[config.mk]
export PLATFORM = asap7
export DESIGN_NAME = clock_period_meter
export DESIGN_NICKNAME = d
export VERILOG_FILES = /design/src/rtl/clock_period_meter.sv
export SDC_FILE = /design/constraint.sdc
export NUM_CORES = 1
export LEC_CHECK = 0
export BUFFER_PORTS_ARGS = -buffer_cell BUFx4_ASAP7_75t_R
export CORE_MARGIN = 2.5
export CORE_UTILIZATION = 40
export CORNER = BC
export DETAILED_ROUTE_END_ITERATION = 8
export SLEW_MARGIN = 20
export SYNTH_ARGS = -nofsm -noshare
export SYNTH_HDL_FRONTEND = slang
export SYNTH_SLANG_ARGS = --single-unit
[constraint.sdc]
# times in ps, capacitances in fF
create_clock -name clock -period 789 [get_ports clock]
set_clock_uncertainty 10 [all_clocks]
set_input_delay 0 -clock clock [delete_from_list [all_inputs] [get_ports clock]]
set_output_delay 0 -clock clock [all_outputs]
set_load 10 [all_outputs]
[src/rtl/clock_period_meter.sv]
// clock_period_meter: measures period and high time of a slow asynchronous square wave in system clock cycles
module clock_period_meter #(
   parameter int               WIDTH   = 28,
   parameter logic [WIDTH-1:0] TIMEOUT = 28'd1000
) (
   input  logic             clock,
   input  logic             reset,
   input  logic             sigIn,
   input  logic             start,
   output logic [WIDTH-1:0] period,
   output logic [WIDTH-1:0] highTime,
   output logic             valid,
   output logic             timeout,
   output logic             busy
);
   typedef enum logic [1:0] {IDLE, ARM, MEASURE, DONE} state_t;
   state_t           state_q, state_d;
   logic             sync1_q, sync2_q, prev_q;
   logic [1:0]       hold_q;
   logic [WIDTH-1:0] count_q, count_d, hcap_q, hcap_d, period_q, period_d, high_q, high_d;
   logic             seen_fall_q, seen_fall_d;
   logic             rise, fall, at_limit;
   assign rise     = sync2_q & ~prev_q;
   assign fall     = ~sync2_q & prev_q;
   assign at_limit = count_q == TIMEOUT;
   assign period   = period_q;
   assign highTime = high_q;
   assign valid    = state_q == DONE;
   assign busy     = state_q != IDLE || hold_q != 2'd0;
   // two-flop synchronizer plus previous-value flop for edge detection
   always_ff @(posedge clock or posedge reset)
      if (reset) {sync1_q, sync2_q, prev_q} <= 3'b000;
      else {sync1_q, sync2_q, prev_q} <= {sigIn, sync1_q, sync2_q};
   // holdoff after reset masks the spurious edge the cleared synchronizer can produce
   always_ff @(posedge clock or posedge reset)
      if (reset) hold_q <= 2'd3;
      else if (hold_q != 2'd0) hold_q <= hold_q - 2'd1;
   // state, counter and result registers
   always_ff @(posedge clock or posedge reset)
      if (reset) begin
         state_q     <= IDLE;
         count_q     <= '0;
         hcap_q      <= '0;
         seen_fall_q <= 1'b0;
         period_q    <= '0;
         high_q      <= '0;
      end else begin
         state_q     <= state_d;
         count_q     <= count_d;
         hcap_q      <= hcap_d;
         seen_fall_q <= seen_fall_d;
         period_q    <= period_d;
         high_q      <= high_d;
      end
   // next state; high time is staged in hcap so results only change together at completion
   always_comb begin
      state_d     = state_q;
      count_d     = count_q;
      hcap_d      = hcap_q;
      seen_fall_d = seen_fall_q;
      period_d    = period_q;
      high_d      = high_q;
      timeout     = 1'b0;
      case (state_q)
         IDLE:
            if (start && hold_q == 2'd0) begin
               count_d = '0;
               state_d = ARM;
            end
         ARM:
            if (rise) begin
               count_d     = WIDTH'(1);
               seen_fall_d = 1'b0;
               state_d     = MEASURE;
            end else if (at_limit) begin
               timeout = 1'b1;
               state_d = IDLE;
            end else count_d = count_q + WIDTH'(1);
         MEASURE:
            if (rise) begin
               period_d = count_q;
               high_d   = seen_fall_q ? hcap_q : '0;
               state_d  = DONE;
            end else if (at_limit) begin
               timeout = 1'b1;
               state_d = IDLE;
            end else begin
               count_d = count_q + WIDTH'(1);
               if (fall && !seen_fall_q) begin
                  hcap_d      = count_q;
                  seen_fall_d = 1'b1;
               end
            end
         DONE: state_d = IDLE;
         default: state_d = IDLE;
      endcase
   end
endmodule
# Word-level counts from Yosys, hierarchy flattened
# Index checks and enable logic that the tools add are counted.
[word_totals]
ff_bits = 120
output_inout_bits = 59
latchBits = 0
mem_bits_rw = 0
word_cells = 61
memories = 0
input_bits = 4
rom_bits = 0
[op_classes]
n_eq_ne = 9
n_reduce_logical = 15
bitwise_logic = 6
div = 0
n_mul = 0
mux = 19
order_cmp = 0
addsub = 2
shift = 0
[op_table]
columns = ["cell", "n"]
rows = [
  ["$mux W28", 5],
  ["$pmux W28 S3", 1],
  ["$add A28 B1 Y28 const B", 1],
  ["$eq A28 B10 Y1 const B", 1],
  ["$ne A2 B2 Y1 const B", 5],
  ["$mux W2", 4],
  ["$pmux W2 S4", 1],
  ["$mux W1", 7],
  ["$reduce_bool A2 Y1", 3],
  ["$reduce_and A5 Y1", 1],
  ["$eq A2 B2 Y1 const B", 2],
  ["$logic_not A2 Y1", 2],
  ["$not A1 Y1", 4],
  ["$reduce_and A4 Y1", 1],
  ["$reduce_and A3 Y1", 1],
  ["$reduce_bool A3 Y1", 1],
  ["$and A1 B1 Y1", 2],
  ["$eq A2 B1 Y1 const B", 1],
  ["$logic_and A1 B1 Y1", 2],
  ["$pmux W1 S2", 1],
  ["$reduce_and A2 Y1", 1],
  ["$reduce_or A2 Y1", 1],
  ["$sub A2 B1 Y2 const B", 1],
  ["$logic_not A1 Y1", 1],
  ["$logic_or A1 B1 Y1", 1],
]

# Logic depth before layout (Yosys ltp)
[depth]
word_depth = 7
ltp_mapped = 8
depth_no_buf = 5

# Worst setup path before layout
# OpenSTA, ideal clock, no wires.
[synth_path]
path_type = "register to register"
start = "register count_q[1]"
end = "register count_q[12]"
stages_incl_launch_ff = 8
arrival_time_ps = 208.0
setup_ps = 14.6
slack_ps = 556.5
synth_period_minus_slack_ps = 232.5
path_buffers = 2
path_cell_list = "DFFASRHQNx1 -> BUFx6f -> OR5x1 -> OR3x1 -> BUFx6f -> AOI211x1 -> XNOR2x2 -> AND2x4"
[synth_via]
elab_chain_cells = 4
word_cells_on_any_way = 6
[synth_rtl]
columns = ["item", "line", "source"]
rows = [
  ["start, declared", "20", "logic [WIDTH-1:0] count_q, count_d, hcap_q, hcap_d, period_q, period_d, high_q, high_d;"],
  ["start signal, assigned", "49", "count_q <= count_d;"],
  ["$add A28 B1 Y28 / $eq A28 B10 Y1 (equally long branches)", "78, 88, 25", ""],
  ["$mux W28 (*)", "75, 84", ""],
  ["$mux W28 (on tied branches)", "80, 71", ""],
  ["$pmux W28 S3 (*)", "64", "case (state_q)"],
]
# Mark *: on every way between the ends. The rest lies on a longest branch, timed or not. The select of a mux whose other input is x is not followed.
# A chain may end at the register's enable or synchronous reset.

# Worst setup path in the final report
[layout_path]
start = "register state_q[1]"
end = "register hcap_q[27]"
[layout_via]
elab_chain_cells = 2
[layout_rtl]
columns = ["item", "line", "source"]
rows = [
  ["start, declared", "17", "state_t state_q, state_d;"],
  ["start signal, assigned", "48", "state_q <= state_d;"],
  ["$eq A2 B2 Y1", "64", ""],
  ["$reduce_and A4 Y1 (no source line)", "--", ""],
  ["end signal, assigned", "50", "hcap_q <= hcap_d;"],
  ["end, declared", "20", ""],
]
# Every way passes these cells.

==> run summary <==
Seq cells post-synth: 120
Mapped Area: 85.8 um^2
Worst-Margin Slew: 229 ps
Top FF cell, synth: DFFASRHQNx1
DIE HEIGHT: 19.6 um
final period utilization: 0.426
CP endpoint kind: flop
Pwr Density: 9230 nW/um^2
max incr delay on CP: 84 ps
setup repair after global routing missed its margin: no
core area: 209 um^2
Synth top cells by count: 120 x DFFASRHQNx1, 80 x INVx1, 45 x OA21x2
Final WS setup: 453 ps
GP Congestion: 0.578
antenna-violating nets left: 0
gr ovfl total: 0
TNS Setup: 0 ps
Max Cap Violations: 0
post_cts resized: 0
Initial DRT Pass Iterations: 4
register area share after synthesis: 0.530
Layout Nets: 747
startpoint type of the worst setup path: flop
Starting DRT DRC Count: 160
Hold Crit Class: in2reg
CTS tree: done
Gate Count Post-Synth: 571
Tot Pwr: 959 uW
Worst Path Required: 825 ps
post-route insts no fill: 862
setup violation total in the final timing report: 0
Max Root-Sink Buffers: 2
GR Util All Layers: 0.0576
top-count cell post-synth: DFFASRHQNx1
Yosys warning total: 1
clk sinks: 120
die area: 386 um^2
Clk Latency, worst-skew pair: 62 ps
hpwl dp: 1.26 mm
Max IR drop VDD: 0.00202 V
Clk pin slew, worst setup/hold paths: 12 ps
WHS: 4.96 ps
Final Hold Viols: 0
wire per inst: 2.11 um
Buffers on Ports: 62
# diodes: 0
via count: 5797
Fillers: 1080
crit path DAT: 372 ps
final wirelength: 1.82 mm
Async S/R FF share, synth: 1.00
CTS root buf: BUFx4
Post CTS Setup Buffer Count: 0
Post-Place Setup Slack: 460 ps
share of layout cells above drive strength 1: 0.235
Hold Buf Count CTS: 10
max_slew headroom: 0.285
first-pass GRT wire length: 2.88 mm
Final Critical Period: 336 ps
largest cells by area after synthesis: DFFASRHQNx1 53%, OA21x2 5.3%, OAI21x1 5.2%
Vias/cell: 6.73
H-tree Lvls: 4
fin. max-slew vios: 0
top cell type by total area after synthesis: DFFASRHQNx1
mean post-synth cell area: 0.150 um^2
largest net degree at the start of global routing: 62
Post-Place Cells: 817
leakage: 0.0478 uW
vias in the first global route: 5185
crit-path max FO: 29
CTS buffer count: 17
Ports: 63
fmax: 2.97 GHz
status: finished clean
Layout area overhead: 21.1%
# DRC: 0
CP max-delay cell: AND4x1
Yosys top cell area share: 0.530
Initial Util: 0.411
Cell Chain, Critical Path: INVx2 -> AND2x2 -> AND4x1 -> NAND2x2 -> AOI21x1
crit path kind: reg2reg
Die X: 19.6 um
Cell variety after synth: 35
Cell Rows: 53
[power breakdown]
group          leakage [uW]  internal [uW]  switching [uW]
Combinational        0.0304            147             237
Sequential           0.0129            269            51.8
Clock               0.00451            147             107
[cells by family after synthesis]
group | synth area share
buffers and inverters | 0.0797
AOI/OAI and AO/OA | 0.212
DFF | 0.530
xor gates and xnor gates | 0.00374
other | 0.000510
and+or+nand+nor | 0.175
[routing by layer]
layer,up-vias,part of all wire,global-route usage,routed length (um)
M6,0,0,0,0
M7,-,0,0,0
M5,0,0.029,0.0170,53
M2,3263,0.41,0.139,753
M4,55,0.091,0.0220,165
M1,2149,-,-,-
M3,330,0.46,0.105,843
[stage by stage]
step | area, um^2 | util
5_1_grt | 104 | 0.498
3_3_place_gp | 97.3 | 0.466
6_report | 104 | 0.498
4_1_cts | 103 | 0.495
3_5_place_dp | 97.3 | 0.466
2_1_floorplan | 91.1 | -
[layout make-up]
cell class | count | area [um^2] | share of cell area
clock buffer | 19 | 3.83 | 0.0369
clock inverter | 13 | 1.34 | 0.0129
inverter | 81 | 3.59 | 0.0345
multi-input combinational | 327 | 33.5 | 0.322
sequential | 120 | 45.5 | 0.438
tap | 106 | 3.09 | 0.0297
tie | 120 | 5.25 | 0.0505
timing repair buffer | 76 | 7.86 | 0.0756
[critical path: cells and delay by family, from the launching register on]
family,cells,cell delay (ps)
DFF,1,59
AOI/OAI and AO/OA,1,23
buffers and inverters,1,24
and+or+nand+nor,3,185
[state kept, by name, summed over array words and instances (netlist names)]
register     cells
prev_q           1
sync1_q          1
sync2_q          1
state_q          2
hold_q           2
hcap_q          28
period          28
count_q         28
seen_fall_q      1
highTime        28
[final timing paths]
check / startpoint / cells after the start / to / slack (ps)
max: state_q[1] / 5 / hcap_q[27] / 453
min: sigIn / 7 / sync1_q / 5
max reg2reg: state_q[1] / 5 / hcap_q[27] / 453
min reg2reg: sync1_q / 1 / sync2_q / 22
max in group asynchronous: reset / 6 / hold_q[1] / 691
min in group asynchronous: reset / 6 / count_q[22] / 9
[cell usage in the layout (no fill, tap or decap), drive strengths merged, types with 7 or more instances in the layout]
| cell type | count |
|---|---|
| INV | 93 |
| OR3 | 43 |
| NAND2 | 22 |
| AOI21 | 31 |
| OAI21 | 38 |
| OR4 | 10 |
| AND4 | 8 |
| NOR2 | 15 |
| DFFASRHQN | 120 |
| AO21 | 37 |
| AND3 | 36 |
| OA21 | 45 |
| TIEHI | 120 |
| BUF | 95 |
| OR2 | 7 |
No activity file was read; power rests on OpenSTA's default activity.
